### config.mk
export PLATFORM = asap7
export DESIGN_NAME = load_enable_skid_buffer_flat
export DESIGN_NICKNAME = d
export VERILOG_FILES = /design/src/rtl/load_enable_skid_buffer_if.sv /design/src/rtl/load_enable_skid_buffer.sv /design/src/flat_wrapper.sv
export SDC_FILE = /design/constraint.sdc
export NUM_CORES = 1
export LEC_CHECK = 0
export BUFFER_PORTS_ARGS = -buffer_cell BUFx2_ASAP7_75t_R
export CAP_MARGIN = 20
export CORE_MARGIN = 1
export CORE_UTILIZATION = 33
export CORNER = TC
export DETAILED_ROUTE_END_ITERATION = 10
export PLACE_DENSITY_LB_ADDON = 0.15
export SLEW_MARGIN = 0
export SYNTH_ARGS = -nofsm -noshare
export SYNTH_HDL_FRONTEND = slang
export SYNTH_SLANG_ARGS = --single-unit
export TNS_END_PERCENT = 100
### constraint.sdc
# times in ps, capacitances in fF
create_clock -name clock -period 630 [get_ports clock]
set_input_delay 0 -clock clock [delete_from_list [all_inputs] [get_ports clock]]
set_output_delay 0 -clock clock [all_outputs]
set_load 0.5 [all_outputs]
### src/rtl/load_enable_skid_buffer_if.sv
// Handshake/data bundle for load_enable_skid_buffer: capture side (a, b),
// downstream valid/ready side (y), and status (stale_count, overflow).
interface load_enable_skid_buffer_if #(
    parameter int unsigned WIDTH = 8,
    parameter int unsigned CNT_W = 4
);
    logic [WIDTH-1:0] a;
    logic [WIDTH-1:0] b;
    logic             in_ready;
    logic             out_valid;
    logic             out_ready;
    logic [WIDTH-1:0] y;
    logic [CNT_W-1:0] stale_count;
    logic             overflow;
    logic             ovf_clr;

    modport master (
        output a, b, out_ready, ovf_clr,
        input  in_ready, out_valid, y, stale_count, overflow
    );

    modport slave (
        input  a, b, out_ready, ovf_clr,
        output in_ready, out_valid, y, stale_count, overflow
    );
endinterface

### src/rtl/load_enable_skid_buffer.sv
// Clocked load-enable capture stage feeding a 2-entry valid/ready buffer,
// with a saturating cycles-since-load counter and a sticky drop flag.
module load_enable_skid_buffer #(
    parameter int unsigned WIDTH = 8,
    parameter int unsigned CNT_W = 4
) (
    input  logic                     clock,
    input  logic                     resetN,
    load_enable_skid_buffer_if.slave bus
);

    typedef enum logic [1:0] {
        OCC_EMPTY = 2'd0,
        OCC_ONE   = 2'd1,
        OCC_FULL  = 2'd2
    } occ_e;

    localparam logic [CNT_W-1:0] STALE_MAX = '1;

    occ_e             occ_q, occ_d;
    logic [WIDTH-1:0] y_q, y_d;
    logic [WIDTH-1:0] tail_q, tail_d;
    logic [CNT_W-1:0] stale_q, stale_d;
    logic             ovf_q, ovf_d;

    logic req;
    logic push;
    logic pop;
    logic drop;
    logic in_ready;
    logic out_valid;

    assign in_ready  = (occ_q != OCC_FULL);
    assign out_valid = (occ_q != OCC_EMPTY);
    assign req       = |bus.b;
    assign push      = req & in_ready;
    assign pop       = out_valid & bus.out_ready;
    assign drop      = req & ~in_ready;

    // y_q is the head entry itself; tail_q only matters when full.
    always_comb begin
        occ_d  = occ_q;
        y_d    = y_q;
        tail_d = tail_q;
        case (occ_q)
            OCC_EMPTY: begin
                if (push) begin
                    y_d   = bus.a;
                    occ_d = OCC_ONE;
                end
            end
            OCC_ONE: begin
                if (push && pop) begin
                    y_d = bus.a;
                end else if (push) begin
                    tail_d = bus.a;
                    occ_d  = OCC_FULL;
                end else if (pop) begin
                    occ_d = OCC_EMPTY;
                end
            end
            OCC_FULL: begin
                if (pop) begin
                    y_d   = tail_q;
                    occ_d = OCC_ONE;
                end
            end
            default: begin
                occ_d = OCC_EMPTY;
            end
        endcase
    end

    always_comb begin
        stale_d = stale_q;
        if (push) begin
            stale_d = '0;
        end else if (stale_q != STALE_MAX) begin
            stale_d = stale_q + 1'b1;
        end
    end

    // A drop in the same cycle as ovf_clr keeps the flag set.
    always_comb begin
        ovf_d = ovf_q;
        if (drop) begin
            ovf_d = 1'b1;
        end else if (bus.ovf_clr) begin
            ovf_d = 1'b0;
        end
    end

    always_ff @(posedge clock) begin
        if (!resetN) begin
            occ_q   <= OCC_EMPTY;
            y_q     <= '0;
            tail_q  <= '0;
            stale_q <= '0;
            ovf_q   <= 1'b0;
        end else begin
            occ_q   <= occ_d;
            y_q     <= y_d;
            tail_q  <= tail_d;
            stale_q <= stale_d;
            ovf_q   <= ovf_d;
        end
    end

    assign bus.in_ready    = in_ready;
    assign bus.out_valid   = out_valid;
    assign bus.y           = y_q;
    assign bus.stale_count = stale_q;
    assign bus.overflow    = ovf_q;

endmodule
### src/flat_wrapper.sv
// flat-port wrapper written by rule: the top's interface ports become plain ports
module load_enable_skid_buffer_flat 
#(
    parameter int unsigned WIDTH = 8,
    parameter int unsigned CNT_W = 4
)
  (clock, resetN, bus_a, bus_b, bus_out_ready, bus_ovf_clr, bus_in_ready, bus_out_valid, bus_y, bus_stale_count, bus_overflow);
  load_enable_skid_buffer_if #(.WIDTH(WIDTH), .CNT_W(CNT_W)) bus_i ();
  input  logic clock;
  input  logic resetN;
  input wire logic [$bits(bus_i.a)-1:0] bus_a;
  input wire logic [$bits(bus_i.b)-1:0] bus_b;
  input wire logic [$bits(bus_i.out_ready)-1:0] bus_out_ready;
  input wire logic [$bits(bus_i.ovf_clr)-1:0] bus_ovf_clr;
  output wire logic [$bits(bus_i.in_ready)-1:0] bus_in_ready;
  output wire logic [$bits(bus_i.out_valid)-1:0] bus_out_valid;
  output wire logic [$bits(bus_i.y)-1:0] bus_y;
  output wire logic [$bits(bus_i.stale_count)-1:0] bus_stale_count;
  output wire logic [$bits(bus_i.overflow)-1:0] bus_overflow;
  assign bus_i.a = bus_a;
  assign bus_i.b = bus_b;
  assign bus_i.out_ready = bus_out_ready;
  assign bus_i.ovf_clr = bus_ovf_clr;
  assign bus_in_ready = bus_i.in_ready;
  assign bus_out_valid = bus_i.out_valid;
  assign bus_y = bus_i.y;
  assign bus_stale_count = bus_i.stale_count;
  assign bus_overflow = bus_i.overflow;
  load_enable_skid_buffer #(.WIDTH(WIDTH), .CNT_W(CNT_W)) u_core (.clock(clock), .resetN(resetN), .bus(bus_i));
endmodule
-- Word level (Yosys, flattened, before mapping)
Index checks and enable logic that the tools add are counted.
- bits in registers: 23
- output and inout bits: 15
- bits of input ports: 20
- logic and storage cells: 43
- mux-type cells: 12
- bitwise gates (word level): 6
- add/subtract/negate cells: 1
- reductions and logical operators: 10
- equality and inequality tests: 9
- operators by type and width (kind ; count):
    $mux 8 ; 3
    $pmux 8 s3 ; 1
    $mux 2 ; 5
    $reduce_and 4->1 ; 2
    $reduce_or 8->1 ; 1
    $ne 2x1->1 const B ; 3
    $pmux 2 s3 ; 1
    $add 4x1->4 const B ; 1
    $ne 2x2->1 const B ; 2
    $ne 4x4->1 const B ; 1
    $reduce_bool 2->1 ; 2
    $and 1x1->1 ; 3
    $ne 3x1->1 const B ; 1
    $not 1->1 ; 3
    $reduce_and 3->1 ; 1
    $reduce_bool 3->1 ; 1
    $eq 2x1->1 const B ; 1
    $eq 2x2->1 const B ; 1
    $logic_not 2->1 ; 1
    $mux 1 ; 2
    $reduce_or 2->1 ; 1
    $logic_and 1x1->1 ; 1

-- Logic depth before layout (Yosys ltp)
Gate-level depths: netlist (run 1).
- depth after elaboration: 6
- gate-level depth with buffers: 6
- mapped depth without buffers: 5

-- Worst setup path before layout (run 1)
No wires, ideal clock.
- path type: reg2reg
- start point: reg u_core.occ_q[0]
- end point: reg u_core.y_q[0] (netlist: u_core.bus.y[0])
- path buffers: 2
- cell stages (with the launch flop): 7
- path slack: 407.5 ps
- library setup time: 20.5 ps
- arrival: 202.0 ps
- period minus slack after synthesis: 222.5 ps
- required time: 609.5 ps
- cells stage by stage: DFFHQNx1 -> BUFx2 -> INVx2 -> BUFx2 -> OR3x1 -> AO221x1 -> NAND2x1
- word-level cells in the longest chain between the ends: 5
- elaborated cells on any way between the ends: 14
- classes of those cells: 6 x eq/ne; 1 x mux; 2 x bitwise; 5 x reduce/logical
- ends and longest elaborated chain (what ; line ; source):
    from (decl) ; load_enable_skid_buffer.sv:20 ; occ_e occ_q, occ_d;
    from (signal assigned) ; load_enable_skid_buffer.sv:95 ; occ_q <= OCC_EMPTY;
    from (signal assigned) ; load_enable_skid_buffer.sv:101 ; occ_q <= occ_d;
    $ne 2x2->1 / $reduce_bool 2->1 (equally long branches) ; load_enable_skid_buffer.sv:33, load_enable_skid_buffer.sv:34 ;
    $and 1x1->1 (on tied branches) ; load_enable_skid_buffer.sv:36, load_enable_skid_buffer.sv:37 ;
    $logic_and 1x1->1 ; load_enable_skid_buffer.sv:53 ; if (push && pop) begin
    $ne 2x1->1 (no line) ; -- ;
    $reduce_and 4->1 (no line) ; -- ;
    to (signal assigned) ; load_enable_skid_buffer.sv:102 ; y_q <= y_d;
    to (decl) ; load_enable_skid_buffer.sv:21 ; logic [WIDTH-1:0] y_q, y_d;
Parallel ways exist; a longest one is shown, timed or not.
A chain may end at the register's enable or synchronous reset.

-- Worst setup path after layout (run 1)
- start point: reg u_core.occ_q[1]
- end point: reg u_core.ovf_q (netlist: u_core.bus.overflow)
- word-level cells in the longest chain between the ends: 4
- elaborated cells on any way between the ends: 5
- classes of those cells: 1 x eq/ne; 1 x mux; 2 x bitwise; 1 x reduce/logical
- ends and longest elaborated chain (what ; line ; source):
    $ne 2x2->1 * ; load_enable_skid_buffer.sv:33 ; assign in_ready = (occ_q != OCC_FULL);
    $not 1->1 * ; load_enable_skid_buffer.sv:38 ; assign drop = req & ~in_ready;
    $and 1x1->1 * ; load_enable_skid_buffer.sv:38 ;
    $mux 1 / $reduce_bool 2->1 (equally long branches) ; -- ;
    to (signal assigned) ; load_enable_skid_buffer.sv:105 ; ovf_q <= ovf_d;
    to (decl) ; load_enable_skid_buffer.sv:24 ; logic ovf_q, ovf_d;
Mark *: on every way between the ends. The rest lies on a longest branch, timed or not.

==> results.json, run 1 <==
{
  "outcome": "completed",
  "io_pins": 35,
  "whs_path_depth": 5,
  "worstSkewPairLatency_ps": 48,
  "setup_viol": 0,
  "synthCells": 150,
  "synth-xor-area-share_pct": 0,
  "hp-start": "bus_a[1]",
  "syn_area_per_cell_um2": 0.1218,
  "ir_worst_vdd_mv": 0.8989,
  "ys_ff_latch": 23,
  "fin_cells": 253,
  "ctsHtreeMaxLevel": 1,
  "min_period_over_period_pct": 45.89,
  "use_m4_pct": 1.526,
  "start_kind": "flip-flop",
  "clock.fmax_mhz": 3459,
  "max_slew_margin_pct": 55.49,
  "r2r-end": "u_core.bus.overflow",
  "fillerInstances": 295,
  "finalMaxSlewViolations": 0,
  "synth_top_area_share_pct": 36.71,
  "syn_nets": 170,
  "clock-root-buffer": "BUFx2",
  "worst_clock_skew_ps": 3.997,
  "cap_violations": 0,
  "required_ps": 671,
  "grt_pass1_vias": 1430,
  "synth_cell_types": 22,
  "crit_type": "reg2reg",
  "place_congestion": 0.4872,
  "grtUsageTotal_pct": 5.205,
  "rsz0062_at_grt": "false",
  "vias": 1476,
  "numCtsBuffers": 3,
  "syn_area_um2": 18.27,
  "fp.dieArea_um2": 89.11,
  "tns_ps": 0,
  "drt_iter0_drc": 66,
  "wl_um": 360,
  "synth_area_leaders": "DFFHQNx1 37%, OA211x2 7.0%, INVx1 6.7%",
  "grt_pass1_wl_um": 602,
  "synth_comb_area_leader": "compound AO/OA/AOI/OAI gates",
  "cts_setup_buffers": 0,
  "grt_max_degree": 21,
  "cts_tree": "built",
  "clkPwrFrac_pct": 21.8,
  "p_comb_share_pct": 22.8,
  "m2_usage_pct": 10.97,
  "overflow": 0,
  "postRouteAntennaNets": 0,
  "path_clk_slew_ps": 38,
  "synth_fa_ha_area_share_pct": 0,
  "period_needed_ps": 289.1,
  "via_per_inst": 5.834,
  "synth-compound-area-share_pct": 26.98,
  "utilization_pct": 43.01,
  "area_growth_pct": 26.97,
  "dr.pass1.iters": 2,
  "hold_viol_final": 0,
  "synth_simple_gate_area_share_pct": 24.50,
  "p_leak_nw": 18.27,
  "switchingPower_mw": 0.02433,
  "whs_ps": 4.472,
  "internal-power_mw": 0.06390,
  "routedWlPerCell_um": 1.423,
  "min_path_type": "in2reg",
  "synth_warnings": 1,
  "min_to": "u_core.bus.y[1]",
  "tightest_slew_ps": 142.4,
  "clock_path_buffers": 2,
  "port_buffers": 34,
  "finalPower_mw": 0.08825,
  "num_antenna_cells": 0,
  "path_max_fanout": 20,
  "die_h_um": 9.440,
  "fp.dieW_um": 9.440,
  "crit_path_end_kind": "flip-flop",
  "placed_cells": 229,
  "powerDensity_mw_per_mm2": 3805,
  "core_region_area_um2": 53.93,
  "rrSetupSlack_ps": 341,
  "seq_area_frac_synth_pct": 36.71,
  "layout.nets": 220,
  "switching_share_pct": 27.57,
  "clock-sinks": 23,
  "p_seq_share_pct": 55.4,
  "yosysTopAreaCell": "DFFHQNx1",
  "worstPathArrival_ps": 331,
  "route.detailed.drc": 0,
  "initial_core_util_pct": 33.87,
  "r2r-start": "u_core.occ_q[1]",
  "use_m3_pct": 10.34,
  "reg2reg_depth": 7,
  "drive_gt1_share_pct": 42.21,
  "row_count": 27,
  "busiest_layer": "M2",
  "dpl.hpwl_um": 286.9
}
flip-flops by register name (all words and copies together), names as in the netlist:
| register | cells |
|---|---|
| u_core.bus.overflow | 1 |
| u_core.bus.stale_count | 4 |
| u_core.bus.y | 8 |
| u_core.occ_q | 2 |
| u_core.tail_q | 8 |
critical path: stages, from the launching register on:
cell and delay [ps]:
DFFHQNx1 111, INVx1 48, AND2x2 35, INVx1 14, OAI22x1 15, BUFx2 22
AND2x2 18, BUFx2 17
how the worst max path moves through the flow:
stage,startpoint,to,depth (start not counted)
after CTS,u_core.occ_q[1],u_core.bus.overflow,7
after floorplan,u_core.occ_q[0],u_core.bus.y[0],6
final,u_core.occ_q[1],u_core.bus.overflow,7
after global routing,u_core.occ_q[1],u_core.bus.overflow,7
after detailed placement,u_core.occ_q[1],u_core.bus.y[2],4
after global placement,u_core.occ_q[1],u_core.bus.y[6],4
power by group through the flow:
stage / clock [mW] / sequential, mW / combinational (mW)
after floorplan: 0 / 0.0498 / 0.0146
after global placement: 0 / 0.0508 / 0.0179
after detailed placement: 0 / 0.0509 / 0.0182
after CTS: 0.0202 / 0.0489 / 0.0203
after global routing: 0.0211 / 0.0492 / 0.0212
final: 0.0193 / 0.0489 / 0.0201
metrics by stage:
stage | instance area [um^2] | setup WS, ps
after floorplan | 18.27 | 407.5
after global placement | 21.45 | 363.0
after detailed placement | 21.45 | 354.9
after CTS | 23.20 | 341.6
after global routing | 23.20 | 328.6
final | 23.20 | 340.9
layout make-up:
| class | count | area [um^2] | area share (%) |
|---|---|---|---|
| multi-input cells | 89 | 9.404 | 40.54 |
| flip-flops and latches | 23 | 6.707 | 28.91 |
| repair buffers | 54 | 3.937 | 16.97 |
| well taps | 54 | 1.575 | 6.788 |
| inverters | 29 | 1.283 | 5.531 |
| clock buffers | 4 | 0.2916 | 1.257 |
layer usage:
metal	part of all wire [%]	routed length, um	up-vias
M7	0	0	-
M4	7.2	26	25
M5	6.1	22	0
M6	0	0	0
M3	47	170	76
M1	-	-	616
M2	39	141	759
cells in the final DEF, fill, tap and decap left out:
cell / n
AO21x1: 3
OA22x2: 1
BUFx2: 58
OR2x2: 6
OAI22x1: 2
OR4x1: 11
OR3x1: 11
AOI211x1: 1
AO221x1: 8
INVx2: 1
OA21x2: 2
DFFHQNx1: 23
AND3x1: 1
AOI21x1: 3
OR4x2: 1
NOR2x1: 4
OAI21x1: 9
INVx1: 28
NAND2x1: 11
AND2x2: 4
OA211x2: 11
what timing repair did:
action                    in CTS  in global routing
hold buffers                  20                  0
gates resized for setup        0                  0
hold endpoints to repair      21                  0
kinds of logic (layout without fill, tap and decap cells):
kind of cell | count (synthesis) | in the layout
compound gates | 40 | 40
buf+inv | 38 | 87
flops | 23 | 23
simple gates | 49 | 49
cells in the mapped netlist, drive strengths merged:
library cell and count:
OAI22 2, OA22 1, NOR2 4, DFFHQN 23, OR3 11, OAI21 9, INV 29, OA211 11
AND2 4, AOI21 3, OR4 12, BUF 9, OA21 2, AOI211 1, AND3 1, AO221 8
NAND2 11, AO21 3, OR2 6
Note: power is estimated with default switching activity, not from simulation.
==> run 2: changes to the inputs <==
Clock period 630 ps to 288 ps, I/O delays scaled along.
==> run 2 against run 1 <==
Worst hold slack worse by 0.11 ps; first-iteration DRC count is 26% lower; total power is 120% higher; critical path type unchanged; count of clock-buffer cells in the layout stayed put; non-clock buffer count is 2 higher; sequential cell count stayed put; fmax is 25% higher.
==> results.json, run 2 (same netlist as run 1, synthesis figures left out) <==
{
  "multi_input_area_um2": 9.404,
  "setup_ws_ps": 56.49,
  "drive_gt1_share_pct": 42.79,
  "place_ws_ps": 60.14,
  "fin_cells": 255,
  "min_path_type": "in2reg",
  "row_count": 27,
  "worst_clock_skew_ps": 4.089,
  "finalMaxSlewViolations": 0,
  "routedWlPerCell_um": 1.373,
  "clock-sinks": 23,
  "hold_viol_final": 0,
  "max_slew_margin_pct": 65.25,
  "initial_core_util_pct": 33.87,
  "postRouteAntennaNets": 0,
  "final_cell_mix": "58 x BUFx2, 28 x INVx1, 23 x DFFHQNx1",
  "fillerInstances": 299,
  "dpl.hpwl_um": 283.5,
  "via_per_inst": 5.592,
  "crit_type": "reg2reg",
  "hp-start": "bus_a[5]",
  "layout.nets": 222,
  "slowest_stage": "DFFHQNx1",
  "grt_pass1_vias": 1446,
  "period_needed_ps": 231.5,
  "ctsHtreeMaxLevel": 1,
  "clock.fmax_mhz": 4320,
  "grt_pass1_wl_um": 593,
  "clock_path_buffers": 2,
  "wl_um": 350,
  "numCtsBuffers": 3,
  "die_h_um": 9.440,
  "fp.dieArea_um2": 89.11,
  "setup_viol": 0,
  "r2r-start": "u_core.occ_q[0]",
  "rsz0062_at_grt": "false",
  "required_ps": 323,
  "cts_setup_buffers": 0,
  "cp_top_family": "flip-flops",
  "seq_area_um2": 6.707,
  "place_congestion": 0.4936,
  "crit_start": "u_core.occ_q[0]",
  "io_pins": 35,
  "start_kind": "flip-flop",
  "core_region_area_um2": 53.93,
  "worstSkewPairLatency_ps": 48,
  "crit_chain": "INVx2, BUFx3, OR3x1, AO221x1, NAND2x1",
  "utilization_pct": 43.34,
  "fp.dieW_um": 9.440,
  "tightest_slew_ps": 111.2,
  "mostFrequentLayoutCell": "BUFx2",
  "clock-root-buffer": "BUFx2",
  "ir_worst_vdd_mv": 1.548,
  "powerDensity_mw_per_mm2": 8270,
  "crit_buf_inv": 2,
  "dr.pass1.iters": 4,
  "grtUsageTotal_pct": 5.124,
  "placed_cells": 231,
  "vias": 1426,
  "min_period_over_period_pct": 80.38,
  "crit_path_end_kind": "flip-flop",
  "area_growth_pct": 27.93,
  "outcome": "completed",
  "p_leak_nw": 18.55,
  "tns_ps": 0,
  "path_clk_slew_ps": 38,
  "worstPathArrival_ps": 267,
  "path_max_fanout": 13,
  "drt_iter0_drc": 49,
  "grt_max_degree": 18,
  "cts_tree": "built",
  "num_antenna_cells": 0,
  "max_stage_delay_ps": 84,
  "port_buffers": 34,
  "overflow": 0,
  "cap_violations": 0,
  "route.detailed.drc": 0
}
[run 2: cell types whose count changed in the layout (fill, tap and decap cells not counted)]
cell and change:
BUFx3 +2
[run 2: stage by stage]
step | cell area (um^2) | power (mW) | hold WS (ps)
6_report | 23.37 | 0.1933 | 4.362
5_1_grt | 23.37 | 0.2002 | 4.433
4_1_cts | 23.37 | 0.1949 | 3.109
3_5_place_dp | 21.62 | 0.1516 | 29.88
3_3_place_gp | 21.62 | 0.1510 | 29.04
2_1_floorplan | 18.27 | 0.1407 | 7.701
[run 2: final timing paths]
| check | to | slack [ps] | cells past startpoint |
|---|---|---|---|
| min reg2reg | u_core.bus.y[5] | 60 | 2 |
| max reg2reg | u_core.bus.y[6] | 56 | 5 |
| max | u_core.bus.y[6] | 56 | 5 |
| min | u_core.bus.y[5] | 4 | 5 |
[run 2: cell type report]
class,count,share of cell area (%)
Multi-Input combinational cell,89,40.24
Sequential cell,23,28.70
Timing Repair Buffer,56,17.59
Tap cell,54,6.737
Inverter,29,5.490
Clock buffer,4,1.248
[run 2: metal layers]
| layer | wire, um | GRT usage (%) |
|---|---|---|
| M2 | 135 | 10.14 |
| M3 | 165 | 10.16 |
| M4 | 26 | 1.943 |
| M5 | 22 | 2.852 |
| M6 | 0 | 0 |
| M7 | 0 | 0 |
[run 2: worst register-to-register path: stages (launching register included)]
cell and delay, ps:
DFFHQNx1 84, INVx2 21, BUFx3 35, OR3x1 34, AO221x1 30, NAND2x1 15
[run 2: report_power, final]
part           internal (mW)  switching (mW)
sequential             0.102         0.00435
clock                 0.0142          0.0274
combinational         0.0245          0.0210
total                  0.140          0.0528
[run 2: what timing repair did]
action | in CTS | in global routing
hold buffers | 20 | 0
hold endpoints to repair | 21 | 0
endpoints found under the setup margin | 0 | 0
resized for setup | 0 | 0
==> run 3: changes to the inputs <==
Settings changed: ABC_AREA from default to 1.
Clock period 288 ps to 190 ps, I/O delays scaled along.
==> run 3 against run 2 <==
Cell count increased by 4.7%; cell area rose by 8.0%; the flow now finishes with violations (negative setup slack); clock power rose by 110%; non-clock buffer count grew 15; first-iteration DRC count shrank 73%; critical endpoint is now u_core.tail_q[5]; critical path depth up 2.
==> results.json, run 3 <==
{
  "outcome": "finished with violations",
  "violations": "negative setup slack",
  "clock-sinks": 23,
  "cts_tree": "built",
  "dpl.hpwl_um": 272.9,
  "path_clk_slew_ps": 41,
  "grt_pass1_vias": 1456,
  "postRouteAntennaNets": 0,
  "wl_um": 356,
  "die_h_um": 9.296,
  "yosysTopAreaCell": "DFFHQNx1",
  "clock-root-buffer": "BUFx2",
  "min_period_over_period_pct": 117.0,
  "route.detailed.drc": 0,
  "place_congestion": 0.5167,
  "clock.fmax_mhz": 4500,
  "worst_clock_skew_ps": 4.534,
  "powerDensity_mw_per_mm2": 13510,
  "cap_violations": 0,
  "synth_warnings": 1,
  "ir_worst_vdd_mv": 3.802,
  "rsz0062_at_grt": "true",
  "m3_wirelength_um": 171,
  "finalMaxSlewViolations": 0,
  "layout.nets": 236,
  "fp.dieArea_um2": 86.42,
  "io_pins": 35,
  "worstPathArrival_ps": 262,
  "use_m4_pct": 1.641,
  "switchingPower_mw": 0.09952,
  "port_buffers": 34,
  "fin_cells": 267,
  "p_comb_share_pct": 28.6,
  "area_growth_pct": 43.65,
  "placed_cells": 236,
  "synthCells": 143,
  "drt_iter0_drc": 13,
  "vias": 1414,
  "synth_area_leaders": "DFFHQNx1 38%, NOR2x1 13%, OAI21x1 7.3%",
  "yosys.cell_count.top_type": "NOR2x1",
  "p_leak_nw": 22.45,
  "synthFlopType": "DFFHQNx1",
  "initial_core_util_pct": 34.59,
  "core_region_area_um2": 50.80,
  "via_per_inst": 5.296,
  "wl_m2_um": 147,
  "seq_area_frac_synth_pct": 38.17,
  "clkPwrFrac_pct": 25.0,
  "setup_viol": 21,
  "min_path_type": "in2reg",
  "fin_area_um2": 25.24,
  "hold_viol_final": 0,
  "place_area_um2": 22.39,
  "path_max_fanout": 8,
  "switching_share_pct": 29.19,
  "overflow": 0,
  "whs_path_depth": 4,
  "mostFrequentLayoutCell": "BUFx2",
  "grt_max_degree": 19,
  "fp.dieW_um": 9.296,
  "ys_top_cells_by_count": "26 x NOR2x1, 23 x DFFHQNx1, 17 x INVx1",
  "worstSkewPairLatency_ps": 50,
  "busiest_layer": "M2",
  "synth_cell_types": 19,
  "start_kind": "flip-flop",
  "grt_pass1_wl_um": 608,
  "final_cell_mix": "57 x BUFx2, 24 x NOR2x1, 23 x DFFHQNx1",
  "internal-power_mw": 0.2414,
  "syn_area_per_cell_um2": 0.1229,
  "syn_nets": 163,
  "reg2reg_depth": 7,
  "routedWlPerCell_um": 1.333,
  "max_slew_margin_pct": 62.87,
  "numCtsBuffers": 3,
  "row_count": 26,
  "crit_type": "reg2reg",
  "wl_m4_um": 17,
  "use_m3_pct": 10.82,
  "dr.pass1.iters": 2,
  "p_seq_share_pct": 46.4,
  "drive_gt1_share_pct": 49.30,
  "ctsHtreeMaxLevel": 1,
  "m2_usage_pct": 11.38,
  "setup_ws_ps": -32.21,
  "crit_path_end_kind": "flip-flop",
  "grtUsageTotal_pct": 5.378,
  "tightest_slew_ps": 118.8,
  "ys_ff_latch": 23,
  "period_needed_ps": 222.2,
  "num_antenna_cells": 0,
  "required_ps": 230,
  "finalPower_mw": 0.3410,
  "place_ws_ps": -40.80,
  "synth_top_area_share_pct": 38.17,
  "syn_area_um2": 17.57,
  "async_flop_share_pct": 0,
  "clock_path_buffers": 2
}
run 3: power groups by stage:
stage                     logic, mW  registers, mW  clock network (mW)
after floorplan              0.0541          0.164                   0
after global placement       0.0800          0.165                   0
after detailed placement     0.0812          0.165                   0
after CTS                    0.0966          0.158              0.0870
after global routing          0.103          0.159              0.0896
final                        0.0975          0.158              0.0853
run 3: what timing repair did:
item	4_1_cts	5_1_grt
setup endpoints to repair	22	23
pin swaps	26	3
endpoints found under the hold margin	19	2
setup buffers	4	1
cloned	1	0
hold buffers	19	2
gates resized for setup	6	1
run 3: area by class of cell:
type                            instances  area (um^2)
Timing Repair Buffer                   71        5.715
Multi-Input combinational cell         99        10.07
Clock buffer                            4       0.4228
Fill cell                             280        25.56
Inverter                               18       0.8019
Sequential cell                        23        6.707
Tap cell                               52        1.516
run 3: cell families after synthesis:
group	after synthesis	share of synthesized area (%)
AND/OR/NAND/NOR	53	27.14
buffers and inverters	22	6.639
AO/OA/AOI/OAI	44	27.14
flip-flops	23	38.17
XOR/XNOR	1	0.9129
run 3: path summary, 6_finish.rpt:
check	from	endpoint	slack, ps
worst min register to register	u_core.bus.y[6]	u_core.bus.y[6]	68
worst min-delay path	bus_out_ready	u_core.occ_q[1]	1
worst max register to register	u_core.occ_q[0]	u_core.tail_q[5]	-32
worst max-delay path	u_core.occ_q[0]	u_core.tail_q[5]	-32
run 3: per-layer routing:
metal / up-vias / share of wire, %
M1: 602 / -
M4: 22 / 4.8
M7: - / 0
M2: 739 / 41
M6: 0 / 0
M3: 51 / 48
M5: 0 / 5.3
run 3: metrics by stage:
stage               utilization, %  TNS [ps]  hold WS [ps]
CTS                          49.20    -452.1        0.5820
floorplan                        -    -906.5        -3.533
global placement             44.09    -481.9         25.00
global route                 49.68    -668.5        0.6459
detailed placement           44.09    -562.9         26.31
finish                       49.68    -506.4         1.077
run 3: worst max-delay path, cell delays in order (launching register included):
cell and delay (ps):
DFFHQNx1 67, BUFx3 27, NOR2x2 12, OAI21x1 17
BUFx6f 24, NOR2x2 19, AND2x2 25, OA21x2 21
